===== config.mk =====
export PLATFORM = ihp-sg13g2
export DESIGN_NAME = pll_drp_reconfig
export DESIGN_NICKNAME = d
export VERILOG_FILES = /design/src/rtl/pll_drp_reconfig.sv
export SDC_FILE = /design/constraint.sdc
export NUM_CORES = 1
export LEC_CHECK = 0
export BUFFER_PORTS_ARGS = -buffer_cell sg13g2_buf_2
export CELL_PAD_IN_SITES_DETAIL_PLACEMENT = 0
export CELL_PAD_IN_SITES_GLOBAL_PLACEMENT = 1
export CORE_ASPECT_RATIO = 1.1
export CORE_MARGIN = 18
export CORE_UTILIZATION = 41
export CTS_BUF_LIST = sg13g2_buf_8
export DETAILED_ROUTE_END_ITERATION = 6
export PLACE_DENSITY_LB_ADDON = 0.1
export SETUP_SLACK_MARGIN = 0.02
export SYNTH_ARGS = -nofsm -noshare
export SYNTH_HDL_FRONTEND = slang
export SYNTH_SLANG_ARGS = --single-unit

===== constraint.sdc =====
create_clock -name DCLK -period 1.44 [get_ports DCLK]
set_input_delay 0 -clock DCLK [delete_from_list [all_inputs] [get_ports DCLK]]
set_output_delay 0 -clock DCLK [all_outputs]
set_load 0.05 [all_outputs]

===== src/rtl/pll_drp_reconfig.sv =====
// pll_drp_reconfig
//
// DRP reconfiguration master for a PLLE2_ADV / MMCME2_ADV style PLL. A start
// request holds the PLL in reset, then walks a compile-time table of
// read-modify-write operations over the DRP port. After the last write it
// releases reset, waits for LOCKED and reports completion with a one-cycle
// SRDY pulse. A DRP access that never answers, or a PLL that never locks,
// aborts the sequence, sets the sticky ERR flag and still pulses SRDY.
//
// Parameters
//   ENTRIES      number of table entries (1..32)
//   TABLE        ENTRIES*39 bits; entry i = TABLE[i*39 +: 39] = {addr[6:0],
//                mask[15:0], data[15:0]}. A mask bit of 1 keeps the existing
//                register bit, a mask bit of 0 takes the table data bit.
//   DRDY_TIMEOUT cycles allowed from DEN to DRDY before abort
//   LOCK_TIMEOUT cycles allowed in the lock wait before abort
//
// Ports
//   DCLK     in   clock, shared with the PLL DRP clock
//   RST_N    in   asynchronous active-low reset
//   SEN      in   start request, only looked at while idle
//   SRDY     out  one-cycle pulse at the end of a sequence (success or abort)
//   BUSY     out  high whenever a sequence is in progress
//   ERR      out  sticky abort flag, cleared when the next SEN is accepted
//   PLL_RST  out  PLL reset
//   LOCKED   in   PLL lock, asynchronous to DCLK
//   DADDR    out  DRP address
//   DEN      out  DRP enable (single-cycle strobe)
//   DWE      out  DRP write enable
//   DI       out  DRP write data
//   DO       in   DRP read data
//   DRDY     in   DRP access complete
//
// All outputs come straight from flops. They are loaded from the next-state
// decode so that each output lines up with the state it belongs to.

module pll_drp_reconfig #(
  parameter int                    ENTRIES      = 2,
  parameter logic [ENTRIES*39-1:0] TABLE        = '0,
  parameter int                    DRDY_TIMEOUT = 64,
  parameter int                    LOCK_TIMEOUT = 4096
) (
  input  logic        DCLK,
  input  logic        RST_N,
  input  logic        SEN,
  output logic        SRDY,
  output logic        BUSY,
  output logic        ERR,
  output logic        PLL_RST,
  input  logic        LOCKED,
  output logic [6:0]  DADDR,
  output logic        DEN,
  output logic        DWE,
  output logic [15:0] DI,
  input  logic [15:0] DO,
  input  logic        DRDY
);

  localparam int IDX_W = (ENTRIES > 1) ? $clog2(ENTRIES) : 1;
  localparam int TMAX  = (DRDY_TIMEOUT > LOCK_TIMEOUT) ? DRDY_TIMEOUT : LOCK_TIMEOUT;
  localparam int CNT_W = $clog2(TMAX + 1);

  localparam logic [IDX_W-1:0] LAST_IDX  = IDX_W'(ENTRIES - 1);
  // The counter is zero in the first cycle of a wait state, so the last
  // permitted cycle is TIMEOUT-1.
  localparam logic [CNT_W-1:0] DRDY_LAST = CNT_W'(DRDY_TIMEOUT - 1);
  localparam logic [CNT_W-1:0] LOCK_LAST = CNT_W'(LOCK_TIMEOUT - 1);

  localparam logic [3:0] ST_IDLE      = 4'd0;
  localparam logic [3:0] ST_ASSERT    = 4'd1;
  localparam logic [3:0] ST_READ      = 4'd2;
  localparam logic [3:0] ST_WAIT_R    = 4'd3;
  localparam logic [3:0] ST_WRITE     = 4'd4;
  localparam logic [3:0] ST_WAIT_W    = 4'd5;
  localparam logic [3:0] ST_RELEASE   = 4'd6;
  localparam logic [3:0] ST_WAIT_LOCK = 4'd7;
  localparam logic [3:0] ST_DONE      = 4'd8;
  localparam logic [3:0] ST_ABORT     = 4'd9;

  // ---------------------------------------------------------------------
  // Table decode: split the flat parameter into per-entry fields.
  // ---------------------------------------------------------------------
  logic [6:0]  tbl_addr [ENTRIES];
  logic [15:0] tbl_mask [ENTRIES];
  logic [15:0] tbl_data [ENTRIES];

  generate
    for (genvar gi = 0; gi < ENTRIES; gi++) begin : g_table
      assign tbl_addr[gi] = TABLE[gi*39 + 32 +: 7];
      assign tbl_mask[gi] = TABLE[gi*39 + 16 +: 16];
      assign tbl_data[gi] = TABLE[gi*39      +: 16];
    end
  endgenerate

  // ---------------------------------------------------------------------
  // State
  // ---------------------------------------------------------------------
  logic [3:0]       state_reg, state_next;
  logic [IDX_W-1:0] idx_reg, idx_next;
  logic [CNT_W-1:0] cnt_reg, cnt_next;
  logic             lock_meta_reg, lock_s_reg;
  logic [15:0]      merge_data;

  // LOCKED synchronizer. The chain is held clear outside WAIT_LOCK so that a
  // LOCKED level left over from before the reconfiguration can never be taken
  // as the new lock: the PLL must be seen locked for two full cycles after
  // its reset has been released.
  always_ff @(posedge DCLK or negedge RST_N) begin
    if (!RST_N) begin
      lock_meta_reg <= 1'b0;
      lock_s_reg    <= 1'b0;
    end else if (state_reg == ST_WAIT_LOCK) begin
      lock_meta_reg <= LOCKED;
      lock_s_reg    <= lock_meta_reg;
    end else begin
      lock_meta_reg <= 1'b0;
      lock_s_reg    <= 1'b0;
    end
  end

  // Read-modify-write merge for the current entry.
  assign merge_data = (DO & tbl_mask[idx_reg]) | (tbl_data[idx_reg] & ~tbl_mask[idx_reg]);

  // ---------------------------------------------------------------------
  // Next-state decode
  // ---------------------------------------------------------------------
  always_comb begin
    state_next = state_reg;
    idx_next   = idx_reg;
    cnt_next   = cnt_reg;
    case (state_reg)
      ST_IDLE: begin
        if (SEN) begin
          state_next = ST_ASSERT;
          idx_next   = '0;
        end
      end
      ST_ASSERT: begin
        state_next = ST_READ;
      end
      ST_READ: begin
        state_next = ST_WAIT_R;
        cnt_next   = '0;
      end
      ST_WAIT_R: begin
        cnt_next = cnt_reg + 1'b1;
        if (DRDY) begin
          state_next = ST_WRITE;
        end else if (cnt_reg == DRDY_LAST) begin
          state_next = ST_ABORT;
        end
      end
      ST_WRITE: begin
        state_next = ST_WAIT_W;
        cnt_next   = '0;
      end
      ST_WAIT_W: begin
        cnt_next = cnt_reg + 1'b1;
        if (DRDY) begin
          if (idx_reg == LAST_IDX) begin
            state_next = ST_RELEASE;
          end else begin
            state_next = ST_READ;
            idx_next   = idx_reg + 1'b1;
          end
        end else if (cnt_reg == DRDY_LAST) begin
          state_next = ST_ABORT;
        end
      end
      ST_RELEASE: begin
        state_next = ST_WAIT_LOCK;
        cnt_next   = '0;
      end
      ST_WAIT_LOCK: begin
        cnt_next = cnt_reg + 1'b1;
        if (lock_s_reg) begin
          state_next = ST_DONE;
        end else if (cnt_reg == LOCK_LAST) begin
          state_next = ST_ABORT;
        end
      end
      ST_DONE: begin
        state_next = ST_IDLE;
      end
      ST_ABORT: begin
        state_next = ST_IDLE;
      end
      default: begin
        state_next = ST_IDLE;
      end
    endcase
  end

  // ---------------------------------------------------------------------
  // State and output registers
  // ---------------------------------------------------------------------
  always_ff @(posedge DCLK or negedge RST_N) begin
    if (!RST_N) begin
      state_reg <= ST_IDLE;
      idx_reg   <= '0;
      cnt_reg   <= '0;
      SRDY      <= 1'b0;
      BUSY      <= 1'b0;
      ERR       <= 1'b0;
      PLL_RST   <= 1'b0;
      DADDR     <= 7'd0;
      DEN       <= 1'b0;
      DWE       <= 1'b0;
      DI        <= 16'd0;
    end else begin
      state_reg <= state_next;
      idx_reg   <= idx_next;
      cnt_reg   <= cnt_next;

      BUSY <= (state_next != ST_IDLE);
      SRDY <= (state_next == ST_DONE) || (state_next == ST_ABORT);

      // PLL held in reset for the whole table walk; ABORT and RELEASE drop it.
      PLL_RST <= (state_next == ST_ASSERT) || (state_next == ST_READ) ||
                 (state_next == ST_WAIT_R) || (state_next == ST_WRITE) ||
                 (state_next == ST_WAIT_W);

      // READ and WRITE are always followed by a wait state, so DEN can
      // never be high on two consecutive cycles.
      DEN <= (state_next == ST_READ) || (state_next == ST_WRITE);
      DWE <= (state_next == ST_WRITE);

      // DADDR only moves when a new access is issued.
      if ((state_next == ST_READ) || (state_next == ST_WRITE)) begin
        DADDR <= tbl_addr[idx_next];
      end

      // DO is only trusted on the read completion; DI then holds through
      // the write and afterwards until the next read completes.
      if ((state_reg == ST_WAIT_R) && DRDY) begin
        DI <= merge_data;
      end

      if ((state_reg == ST_IDLE) && SEN) begin
        ERR <= 1'b0;
      end else if (state_next == ST_ABORT) begin
        ERR <= 1'b1;
      end
    end
  end

endmodule

===== ihp-sg13g2_excerpts/config.mk =====
# Some lines of ihp-sg13g2/config.mk
# A value set with ?= is a default, which the design's own settings replace.
export DONT_USE_CELLS += \
sg13g2_lgcp_1 \
sg13g2_sighold \
sg13g2_slgcp_1 \
sg13g2_dfrbp_2
export MIN_ROUTING_LAYER    ?= Metal2
export MAX_ROUTING_LAYER    ?= Metal5

===== ihp-sg13g2_excerpts/tech.lef =====
# Some lines of ihp-sg13g2/lef/sg13g2_tech.lef
LAYER Metal2
  TYPE ROUTING ;
  DIRECTION VERTICAL ;
  PITCH 0.48 ;
  WIDTH 0.20 ;
END Metal2
LAYER Metal3
  TYPE ROUTING ;
  DIRECTION HORIZONTAL ;
  PITCH 0.42 ;
  WIDTH 0.20 ;
END Metal3
LAYER Metal4
  TYPE ROUTING ;
  DIRECTION VERTICAL ;
  PITCH 0.48 ;
  WIDTH 0.20 ;
END Metal4
LAYER Metal5
  TYPE ROUTING ;
  DIRECTION HORIZONTAL ;
  PITCH 0.42 ;
  WIDTH 0.20 ;
END Metal5
# Some lines of ihp-sg13g2/lef/sg13g2_stdcell.lef
SITE CoreSite
  CLASS CORE ;
  SIZE 0.48 BY 3.78 ;
END CoreSite

===== ihp-sg13g2_excerpts/setRC.tcl =====
# Some lines of ihp-sg13g2/setRC.tcl
# Resistance in kohm and capacitance in pF, per um of wire. Final timing uses extracted values instead.
set_layer_rc -layer Metal2 -resistance 2.53519E-03 -capacitance 1.69121E-04
set_layer_rc -layer Metal3 -resistance 1.54329E-03 -capacitance 1.82832E-04
set_layer_rc -layer Metal4 -resistance 6.31424E-04 -capacitance 1.66454E-04
set_layer_rc -layer Metal5 -resistance 6.84051E-04 -capacitance 8.57431E-05
set_wire_rc -signal -resistance 2.07259E-03 -capacitance 1.73072E-04
set_wire_rc -clock -resistance 2.48603E-03 -capacitance 1.44812E-04

===== ihp-sg13g2_excerpts/cells.lib =====
/* An excerpt, not the whole library; the values are those that the flow read. It holds, for a
   selection of cell families, the type with the most instances after synthesis of run 1. Some cells
   of the worst setup path after synthesis of run 1 are included. Some of that path's arcs have
   their delay table, in full. Other cells, attributes and tables are omitted. */
/* ihp-sg13g2/lib/sg13g2_stdcell_typ_1p20V_25C.lib */
library (sg13g2_stdcell_typ_1p20V_25C) {
  delay_model : table_lookup;
  capacitive_load_unit (1,pf);
  leakage_power_unit : "1pW";
  time_unit : "1ns";
  voltage_unit : "1V";
  input_threshold_pct_fall : 50;
  input_threshold_pct_rise : 50;
  nom_temperature : 25;
  nom_voltage : 1.2;
  output_threshold_pct_fall : 50;
  output_threshold_pct_rise : 50;
  slew_lower_threshold_pct_fall : 20;
  slew_lower_threshold_pct_rise : 20;
  slew_upper_threshold_pct_fall : 80;
  slew_upper_threshold_pct_rise : 80;
  operating_conditions (sg13g2_stdcell_typ_1p20V_25C) {
    process : 1;
    temperature : 25;
    voltage : 1.2;
  }
  lu_table_template (TIMING_DELAY_7x7ds1) {
    variable_1 : input_net_transition;
    variable_2 : total_output_net_capacitance;
  }
  cell (sg13g2_a22oi_1) {
    area : 10.8486;
    cell_leakage_power : 138.865;
    pin (Y) {
      direction : "output";
      function : "!((A1*A2)+(B1*B2))";
    }
    pin (A1) {
      direction : "input";
      capacitance : 0.00310361;
    }
    pin (A2) {
      direction : "input";
      capacitance : 0.00309569;
    }
    pin (B1) {
      direction : "input";
      capacitance : 0.00303787;
    }
    pin (B2) {
      direction : "input";
      capacitance : 0.00301539;
    }
  }
  cell (sg13g2_buf_1) {
    area : 7.2576;
    cell_leakage_power : 110.317;
    pin (X) {
      direction : "output";
      function : "A";
    }
    pin (A) {
      direction : "input";
      capacitance : 0.00226339;
    }
  }
  cell (sg13g2_buf_8) {
    area : 23.5872;
    pin (X) {
      direction : "output";
      function : "A";
      timing () {
        related_pin : "A";
        timing_sense : positive_unate;
        timing_type : combinational;
        cell_rise (TIMING_DELAY_7x7ds1) {
          index_1 ("0.0186, 0.0966, 0.174, 0.3294, 0.6408, 1.263, 2.5074");
          index_2 ("0.001, 0.1872, 0.312, 0.5184, 0.864, 1.44, 2.4");
          values ( \
            "0.0558704, 0.128711, 0.172578, 0.244419, 0.365035, 0.565099, 0.898737", \
            "0.0936785, 0.167695, 0.211413, 0.283443, 0.403843, 0.604508, 0.938082", \
            "0.118276, 0.194256, 0.23788, 0.309986, 0.430223, 0.630608, 0.964049", \
            "0.153844, 0.234287, 0.277558, 0.348997, 0.468887, 0.668695, 1.00243", \
            "0.202884, 0.292883, 0.335451, 0.406911, 0.526009, 0.725633, 1.05896", \
            "0.269509, 0.377137, 0.419155, 0.489546, 0.608051, 0.806617, 1.13888", \
            "0.359444, 0.487487, 0.536873, 0.606497, 0.725066, 0.923544, 1.25452" \
          );
        }
      }
    }
    pin (A) {
      direction : "input";
      capacitance : 0.00856578;
    }
  }
  cell (sg13g2_dfrbpq_1) {
    area : 48.9888;
    cell_leakage_power : 510.516;
    pin (Q) {
      direction : "output";
      function : "IQ";
    }
    pin (CLK) {
      direction : "input";
      capacitance : 0.00276968;
    }
    pin (D) {
      direction : "input";
      capacitance : 0.00141962;
    }
    pin (RESET_B) {
      direction : "input";
      capacitance : 0.00508666;
    }
    ff (IQ,IQN) {
      clear : "RESET_B'";
      clocked_on : "CLK";
      next_state : "D";
    }
  }
  cell (sg13g2_inv_1) {
    area : 5.4432;
    cell_leakage_power : 63.0032;
    pin (Y) {
      direction : "output";
      function : "!(A)";
    }
    pin (A) {
      direction : "input";
      capacitance : 0.00286745;
    }
  }
  cell (sg13g2_nand2b_1) {
    area : 9.072;
    pin (Y) {
      direction : "output";
      function : "!(!A_N*B)";
      timing () {
        related_pin : "A_N";
        timing_sense : positive_unate;
        timing_type : combinational;
        cell_fall (TIMING_DELAY_7x7ds1) {
          index_1 ("0.0186, 0.0966, 0.174, 0.3294, 0.6408, 1.263, 2.5074");
          index_2 ("0.001, 0.0234, 0.039, 0.0648, 0.108, 0.18, 0.3");
          values ( \
            "0.0626503, 0.158686, 0.222765, 0.32854, 0.505194, 0.799829, 1.29049", \
            "0.0948581, 0.191487, 0.25572, 0.361616, 0.538731, 0.83314, 1.32399", \
            "0.11484, 0.211766, 0.276001, 0.381948, 0.558875, 0.853438, 1.34449", \
            "0.142651, 0.240671, 0.305152, 0.411212, 0.588038, 0.882696, 1.37386", \
            "0.179495, 0.280579, 0.34457, 0.450354, 0.627321, 0.922105, 1.41301", \
            "0.224471, 0.333789, 0.397423, 0.502937, 0.67897, 0.973889, 1.46451", \
            "0.27708, 0.403655, 0.467955, 0.573956, 0.750569, 1.04411, 1.53455" \
          );
        }
      }
    }
    pin (A_N) {
      direction : "input";
      capacitance : 0.00224218;
    }
    pin (B) {
      direction : "input";
      capacitance : 0.00302537;
    }
  }
}

-- Use of the excerpt's cells after synthesis of run 1
- instances and area (cell type ; count ; total area (um2)):
    buf_1 ; 27 ; 196.0
    dfrbpq_1 ; 25 ; 1224.7
    inv_1 ; 19 ; 103.4
    a22oi_1 ; 14 ; 151.9
    nand2b_1 ; 12 ; 108.9
    buf_8 ; 4 ; 94.3
    other types (23) ; 85 ; 863.7
    total ; 186 ; 2742.8

-- Cell delays on the worst setup path before layout of run 1
No wires, ideal clock.
- path type: flip-flop to flip-flop
- launch clock arrival: 0.0000 ns
- arc by arc (cell type ; pins ; edges ; slew at the input (ns) ; load (pF) ; cell delay (ns)):
    dfrbpq_1 ; CLK -> Q ; rise -> rise ; 0.0000 ; 0.0194 ; 0.2007
    and4_1 ; B -> X ; rise -> rise ; 0.0876 ; 0.0087 ; 0.1824
    buf_8 ; A -> X ; rise -> rise ; 0.0610 ; 0.0265 ; 0.0865
    nand4_1 ; A -> Y ; rise -> fall ; 0.0286 ; 0.0117 ; 0.1467
    a22oi_1 ; B2 -> Y ; fall -> rise ; 0.1655 ; 0.0120 ; 0.1685
    nand3_1 ; C -> Y ; rise -> fall ; 0.1487 ; 0.0045 ; 0.1171
    nand2b_1 ; A_N -> Y ; fall -> fall ; 0.0749 ; 0.0060 ; 0.1074
    a21oi_2 ; A2 -> Y ; fall -> rise ; 0.0507 ; 0.0014 ; 0.0636
- arrival: 1.0728 ns
- data required time: 1.3161 ns
- slack: 0.2433 ns

==> results of run 1 <==
per-stage QoR:
step / setup slack (ns) / power, mW / hold slack [ns] / std cells / cell area [sq um]
global route: 0.0194 / 2.70 / 0.105 / 225 / 3110
detailed placement: 0.0740 / 2.12 / 0.153 / 213 / 2920
global placement: 0.0804 / 2.10 / 0.151 / 213 / 2920
finish: 0.164 / 2.55 / 0.0961 / 225 / 3110
floorplan: 0.243 / 1.91 / 0.0865 / 208 / 2900
CTS: 0.0458 / 2.55 / 0.0918 / 222 / 3080
worst max-delay path: stages, from the launching register on:
cell and delay [ns]:
dfrbpq_1 0.21, and4_1 0.20, buf_2 0.12, nand4_1 0.15, buf_4 0.12, buf_1 0.08, nor3_1 0.08, a21o_1 0.11
a22oi_1 0.07, inv_1 0.04
synthesized netlist by cell type (all sizes together), types with 3 or more instances:
library cell	number
a21o	10
a22oi	14
and2	5
buf	32
dfrbpq	25
inv	19
nand2	11
nand2b	12
nand3	6
nand3b	3
nand4	5
nor2	3
nor3	13
nor4	6
o21ai	10
or2	3
power by group through the flow:
stage | sequential (mW) | combinational [mW] | clock [mW]
after floorplan | 1.30 | 0.609 | 0
after global placement | 1.24 | 0.857 | 0
after detailed placement | 1.24 | 0.873 | 0
after CTS | 1.24 | 0.877 | 0.441
after global routing | 1.25 | 0.977 | 0.469
final | 1.24 | 0.885 | 0.432
final cells by class:
cell class,count,area share
clock buffer,5,0.0380
clock inverter,3,0.00526
inverter,19,0.0333
multi-input combinational,109,0.357
sequential,25,0.394
tie,23,0.0537
timing repair buffer,41,0.119
path summary, 6_finish.rpt:
kind | start | to | slack (ns) | cells after the start
min | RST_N | cnt_reg[8] | 0.1 | 1
max | cnt_reg[3] | cnt_reg[10] | 0.16 | 9
min reg2reg | lock_meta_reg | lock_s_reg | 0.26 | 1
max in group asynchronous | RST_N | lock_meta_reg | 1.05 | 2
max reg2reg | cnt_reg[3] | cnt_reg[10] | 0.16 | 9
min in group DCLK | DRDY | DWE | 0.10 | 3
cell families (layout without fill, tap and decap cells):
kind of cell / Yosys count / count (layout) / share of synthesized area
buf+inv: 51 / 68 / 0.147
other cells: 1 / 23 / 0.00265
simple gates: 70 / 70 / 0.242
xor+xnor: 1 / 1 / 0.00529
mux: 1 / 1 / 0.00728
flops: 25 / 25 / 0.447
compound gates: 37 / 37 / 0.149
repair_timing:
| item | CTS | global route |
|---|---|---|
| endpoints found under the setup margin | 0 | 5 |
| endpoints found under the hold margin | 1 | 0 |
| resized for setup | 0 | 1 |
| setup buffers | 0 | 3 |
| hold buffers | 1 | 0 |
routing by layer:
| layer | global-route usage | vias to the layer above | share of wire |
|---|---|---|---|
| Metal3 | 0.0797 | 21 | 0.44 |
| Metal4 | 0 | 0 | 0.010 |
| Metal5 | 0 | - | 0 |
| Metal2 | 0.131 | 578 | 0.55 |
| Metal1 | - | 690 | - |
==> impl_metrics.ini, run 1 <==
[final_layout]
fin_util = 0.483
syn2layout_area_growth_pct = 13.2
largest_reg_flops = 13
mostFrequentLayoutCells = dfrbpq_1, buf_1, tielo, inv_1, a22oi_1
fill_cells = 404
multi_input_area_sq_mm = 0.00111
nets = 245
seqCellArea_sq_mm = 0.00122
diodes = 0
drive_gt1_frac = 0.111

[synth]
netlist_area_sq_mm = 0.00274
synth.largest_area_cell = dfrbpq_1
yosysWarnings = 1
synth.top_cell.area_share = 0.447
synth_area_per_cell_sq_um = 14.7
seq_area_frac_synth = 0.447
netlist-cell-type-count = 29
ys.flop_type = dfrbpq_1
synthCells = 186
synth.area.top_cells = dfrbpq_1, buf_1, a22oi_1
ys_ff_latch = 25

[place]
dp_hpwl_mm = 3.72
gp_congestion = 0.537
io_buffers = 10

[pwr]
p_leak_nw = 217
ir_drop_mv = 5.09
power_frac_seq = 0.484
cellPowerDensity_mw_per_mm2 = 822
swShare = 0.300
pwr-share-comb = 0.346
p_int_mw = 1.79
p_sw_mw = 0.767
pwr-share-clk = 0.169

[route]
drt-metal2-wl_mm = 2.60
drtAntennaViolNets = 0
drt_wl_total_mm = 4.75
drtPass1Iterations = 4
viasPerCell = 5.73
first_iter_violations = 53
avgRoutedWirePerCell_um = 21.1
dr_wl_metal4_um = 49
drc_errors = 0
dr_wl_metal3_mm = 2.10
vias = 1289

[clock_network]
clk_pin_slew_ns = 0.03
cts_tree = done
cts.htree.levels = 2
root_buffer = buf_8
clk_latency_ns = 0.14
cts_made_buffers = 5
cts_max_path_buffers = 2
cts_num_sinks = 25

[setup_path]
cp.required_ns = 1.47
end_kind = register
crit_fanout = 7
critPathArrivalTime_ns = 1.31
startpoint_type = register
crit_type = register to register

[timing]
rsz0062_at_grt = false
slew_headroom = 0.903
clock_skew_ns = 0.00327
fin_tns_setup_ns = 0
worst_slew_pin_slew_ns = 0.243
drv_slew = 0
drv_fanout = 0
max_freq_mhz = 784
hold_viol_final = 0
period_minus_slack_ns = 1.28
min_period_over_period = 0.886
finalSetupViolCount = 0

[floorplanning]
fp.dieArea_sq_mm = 0.0139
pin_count = 50
rows = 22
die_x_um = 114
well_tap_count = 0
fp.coreArea_sq_mm = 0.00643
die_h_um = 122
start_util = 0.427

[global_routing]
overflow = 0
grt_antenna_before_repair = 0
grt_first_pass_wirelength_mm = 7.96
grt_max_degree = 9
grt_pass1_vias = 1351
track_usage = 0.0512

[run_status]
status = finished clean

[min_path]
hp-class = input port to async pin

[flow_run]
maxCapViolations = 0
(Power assumes the default switching activity.)
==> inputs of run 2 (changes only) <==
Settings changed: CELL_PAD_IN_SITES_GLOBAL_PLACEMENT 1 to 2, CORE_UTILIZATION 41 to 33, RECOVER_POWER from default to 100.
==> impl_metrics.ini, run 2 (synthesized netlist as in run 1, its figures left out) <==
[global_routing]
grt_antenna_before_repair = 0
track_usage = 0.0432
overflow = 0
grt_pass1_vias = 1360
grt_max_degree = 9
grt_first_pass_wirelength_mm = 7.97

[timing]
slew_headroom = 0.903
period_minus_slack_ns = 1.25
drv_fanout = 0
clock_skew_ns = 0.00182
drv_slew = 0
fin_tns_setup_ns = 0
finalSetupViolCount = 0
hold_viol_final = 0
max_freq_mhz = 801
min_period_over_period = 0.866
rsz0062_at_grt = false
worst_slew_pin_slew_ns = 0.244

[pwr]
p_sw_mw = 0.754
power_frac_seq = 0.494
swShare = 0.302
p_leak_nw = 327
p_int_mw = 1.74
ir_drop_mv = 6.69
cellPowerDensity_mw_per_mm2 = 820
pwr-share-clk = 0.174
pwr-share-comb = 0.333

[floorplanning]
fp.dieArea_sq_mm = 0.0162
well_tap_count = 0
die_x_um = 123
die_h_um = 132
rows = 25
start_util = 0.336
fp.coreArea_sq_mm = 0.00816
pin_count = 50

[place]
dp_hpwl_mm = 3.77
io_buffers = 10
gp_congestion = 0.507
place_inst = 214

[min_path]
hp-class = input port to async pin

[final_layout]
fill_cells = 544
largest_reg_flops = 13
mostFrequentLayoutCells = buf_1, dfrbpq_1, tielo, inv_1, a22oi_1
syn2layout_area_growth_pct = 10.8
nets = 243
drive_gt1_frac = 0.0673
diodes = 0
final_common_cell = buf_1
final_cells = 223

[route]
first_iter_violations = 134
drt_wl_total_mm = 4.77
vias = 1264
drtAntennaViolNets = 0
viasPerCell = 5.67
drtPass1Iterations = 4
drc_errors = 0
avgRoutedWirePerCell_um = 21.4

[setup_path]
crit_fanout = 4
slowest_delay_ns = 0.23
cp_cell_sequence = and4_2 -> nand4_1 -> buf_1 -> a22oi_1 -> buf_1 -> inv_1 -> a21o_1 -> nand3b_1
crit_type = register to register
cp_num_buf_inv = 3
path_delay_family = simple AND/OR/NAND/NOR gates
startpoint_type = register
cp_slowest_cell = and4_2
critPathArrivalTime_ns = 1.27
cp.required_ns = 1.46
end_kind = register
cpMostUsedCell = buf_1
ff2ff_setup_slack_ns = 0.19

[clock_network]
post_cts.repair.setup_buffers = 0
clk_latency_ns = 0.14
cts_tree = done
cts.htree.levels = 2
cts_max_path_buffers = 2
cts_made_buffers = 5
root_buffer = buf_8
cts_num_sinks = 25
clk_pin_slew_ns = 0.03

[flow_run]
maxCapViolations = 0

[run_status]
status = finished clean
[run 2: changes by cell type in the layout (fill, tap and decap cells not counted)]
cell and delta:
buf_1 +8, buf_2 -8, buf_8 -2, a21oi_1 +1, a21oi_2 -1, and4_1 -1, and4_2 +1
[run 2: final cells by class]
| class | instances | area (sq um) | area share |
|---|---|---|---|
| clock buffer | 5 | 118 | 0.0388 |
| sequential | 25 | 1220 | 0.403 |
| timing repair buffer | 39 | 307 | 0.101 |
| multi-input combinational | 109 | 1100 | 0.363 |
| inverter | 19 | 103 | 0.0340 |
| clock inverter | 3 | 16.3 | 0.00537 |
| tie | 23 | 167 | 0.0549 |
[run 2: final timing paths]
path                               startpoint     endpoint  cells past startpoint
worst min register to register  lock_meta_reg   lock_s_reg                      1
worst max-delay path               cnt_reg[3]      PLL_RST                      8
max in group asynchronous               RST_N          DEN                      3
worst max register to register     cnt_reg[3]      PLL_RST                      8
min in group DCLK                        DRDY          DWE                      3
worst min-delay path                    RST_N  cnt_reg[12]                      1
[run 2: power by group through the flow]
stage                     logic (mW)  registers, mW  clock network, mW
after global placement         0.831           1.24                  0
after floorplan                0.609           1.30                  0
after global routing           0.934           1.25              0.474
after CTS                      0.847           1.24              0.448
after detailed placement       0.841           1.25                  0
final                          0.831           1.23              0.433
[run 2: repair_timing]
item | CTS | global route
endpoints found under the hold margin | 1 | 0
gates resized for setup | 0 | 1
endpoints found under the setup margin | 0 | 1
hold buffers | 1 | 0
[run 2: worst register-to-register path, stage delays in order, from the launching register on]
cell and delay (ns):
dfrbpq_1 0.20, and4_2 0.23, nand4_1 0.09, buf_1 0.13, a22oi_1 0.12, buf_1 0.12
inv_1 0.04, a21o_1 0.10, nand3b_1 0.09
[run 2: stage by stage]
step	setup slack, ns	hold slack [ns]	power, mW	utilization	cell area (sq um)
floorplan	0.243	0.0865	1.91	-	2900
global placement	0.164	0.152	2.07	0.357	2910
detailed placement	0.175	0.154	2.09	0.357	2910
CTS	0.165	0.0421	2.53	0.375	3060
global route	0.0242	0.0791	2.66	0.372	3040
finish	0.192	0.0742	2.50	0.372	3040
[run 2: metal layers]
layer | GRT usage | vias up | wire length (um)
Metal1 | - | 685 | -
Metal2 | 0.108 | 565 | 2600
Metal3 | 0.0701 | 14 | 2100
Metal4 | 0 | 0 | 70
Metal5 | 0 | - | 0
==> inputs of run 3 (changes only) <==
Settings changed: CORE_ASPECT_RATIO 1.1 to default, CTS_BUF_LIST sg13g2_buf_8 to sg13g2_buf_2 sg13g2_buf_4 sg13g2_buf_8.
==> impl_metrics.ini, run 3 (synthesized netlist as in run 1, its figures left out) <==
[run_status]
status = finished clean

[timing]
hold_viol_final = 0
min_period_over_period = 0.879
max_freq_mhz = 790
period_minus_slack_ns = 1.27
drv_slew = 0
clock_skew_ns = 0.00627
drv_fanout = 0
slew_headroom = 0.898
finalSetupViolCount = 0
fin_tns_setup_ns = 0
worst_slew_pin_slew_ns = 0.256
rsz0062_at_grt = false

[pwr]
pwr-share-comb = 0.352
p_int_mw = 1.60
ir_drop_mv = 4.43
power_frac_seq = 0.522
cellPowerDensity_mw_per_mm2 = 787
p_sw_mw = 0.753
swShare = 0.320
pwr-share-clk = 0.126
p_leak_nw = 312

[clock_network]
cts_max_path_buffers = 2
cts_made_buffers = 5
cts_num_sinks = 25
cts.htree.levels = 2
root_buffer = buf_4
clk_pin_slew_ns = 0.05
post_cts.repair.setup_buffers = 0
clk_latency_ns = 0.20
cts_tree = done

[min_path]
hp-class = input port to register

[place]
placed_area_sq_mm = 0.00290
gp_congestion = 0.521
io_buffers = 10
dp_hpwl_mm = 3.92

[floorplanning]
rows = 23
die_h_um = 127
die_x_um = 127
pin_count = 50
fp.coreArea_sq_mm = 0.00789
start_util = 0.348
well_tap_count = 0
fp.dieArea_sq_mm = 0.0162

[final_layout]
syn2layout_area_growth_pct = 8.86
fin_util = 0.379
drive_gt1_frac = 0.0583
largest_reg_flops = 13
mostFrequentLayoutCells = buf_1, dfrbpq_1, tielo, inv_1, a22oi_1
final_common_cell = buf_1
nets = 243
diodes = 0
final_cell_area_sq_mm = 0.00299

[route]
avgRoutedWirePerCell_um = 22.2
drtAntennaViolNets = 0
first_iter_violations = 50
drt_wl_total_mm = 4.95
vias = 1279
drc_errors = 0
drtPass1Iterations = 4
viasPerCell = 5.74

[setup_path]
cp_slowest_cell = dfrbpq_2
cpMostUsedCell = buf_1
crit_type = register to register
cp.required_ns = 1.51
startpoint_type = register
crit_fanout = 5
critPathArrivalTime_ns = 1.34
end_kind = register
slowest_delay_ns = 0.22
cp_cell_sequence = and4_1 -> nand4_1 -> buf_1 -> a22oi_1 -> buf_1 -> inv_1 -> a21o_1 -> nand3b_1

[global_routing]
grt_max_degree = 9
grt_use_metal3 = 0.0778
metal2_usage = 0.103
grt_use_metal4 = 0.00148
grt_antenna_before_repair = 0
track_usage = 0.0450
grt_pass1_vias = 1397
gr-max-usage-layer = Metal2
overflow = 0
grt_first_pass_wirelength_mm = 8.15

[flow_run]
maxCapViolations = 0
==> run 3: changes by cell type in the layout (fill, tap and decap cells not counted) <==
cell / before / now
buf_4: 1 / 5
buf_2: 4 / 3
buf_8: 5 / 0
dfrbpq_2: 0 / 1
dfrbpq_1: 25 / 24
and4_1: 1 / 2
buf_1: 33 / 35
and4_2: 1 / 0
==> run 3: metal layers <==
layer	vias to the layer above	routed length, um
Metal4	0	59
Metal3	16	2350
Metal5	-	0
Metal1	689	-
Metal2	574	2540
==> run 3: power by group through the flow <==
stage	combinational, mW	clock [mW]	sequential [mW]
global placement	0.831	0	1.24
detailed placement	0.838	0	1.24
global route	0.926	0.338	1.24
finish	0.827	0.297	1.23
floorplan	0.609	0	1.30
CTS	0.844	0.307	1.22
==> run 3: final timing paths <==
path	from	slack (ns)	depth (start not counted)	end
min in group asynchronous	RST_N	0.09	1	ERR
hold / removal	DRDY	0.04	3	DWE
max in group asynchronous	RST_N	0.90	3	cnt_reg[7]
setup reg to reg	cnt_reg[2]	0.17	8	PLL_RST
hold reg to reg	lock_meta_reg	0.26	1	lock_s_reg
setup / recovery	cnt_reg[2]	0.17	8	PLL_RST
==> run 3: timing repair <==
action	4_1_cts	5_1_grt
endpoints found under the setup margin	0	2
gates resized for setup	0	2
hold buffers	1	0
hold endpoints to repair	1	0
==> run 3: through the flow <==
| step | cells | hold WS [ns] | setup WS, ns | total power [mW] |
|---|---|---|---|---|
| 4_1_cts | 223 | 0.0212 | 0.106 | 2.38 |
| 3_3_place_gp | 214 | 0.151 | 0.136 | 2.07 |
| 6_report | 223 | 0.0404 | 0.174 | 2.35 |
| 5_1_grt | 223 | 0.0404 | 0.0307 | 2.50 |
| 3_5_place_dp | 214 | 0.153 | 0.128 | 2.08 |
| 2_1_floorplan | 208 | 0.0865 | 0.243 | 1.91 |
==> run 3: critical path, delay by kind of cell (launching register included) <==
family,cells,cell delay [ns]
simple gates,3,0.42
buf+inv,3,0.29
flops,1,0.22
compound gates,2,0.22
==> run 3: cell type report <==
cell class / instances / area, sq um
fillers: 535 / 4900
flip-flops and latches: 25 / 1230
multi-input cells: 109 / 1100
repair buffers: 39 / 298
tie cells: 23 / 167
inverters: 19 / 103
clock buffers: 5 / 72.6
clock inverters: 3 / 16.3
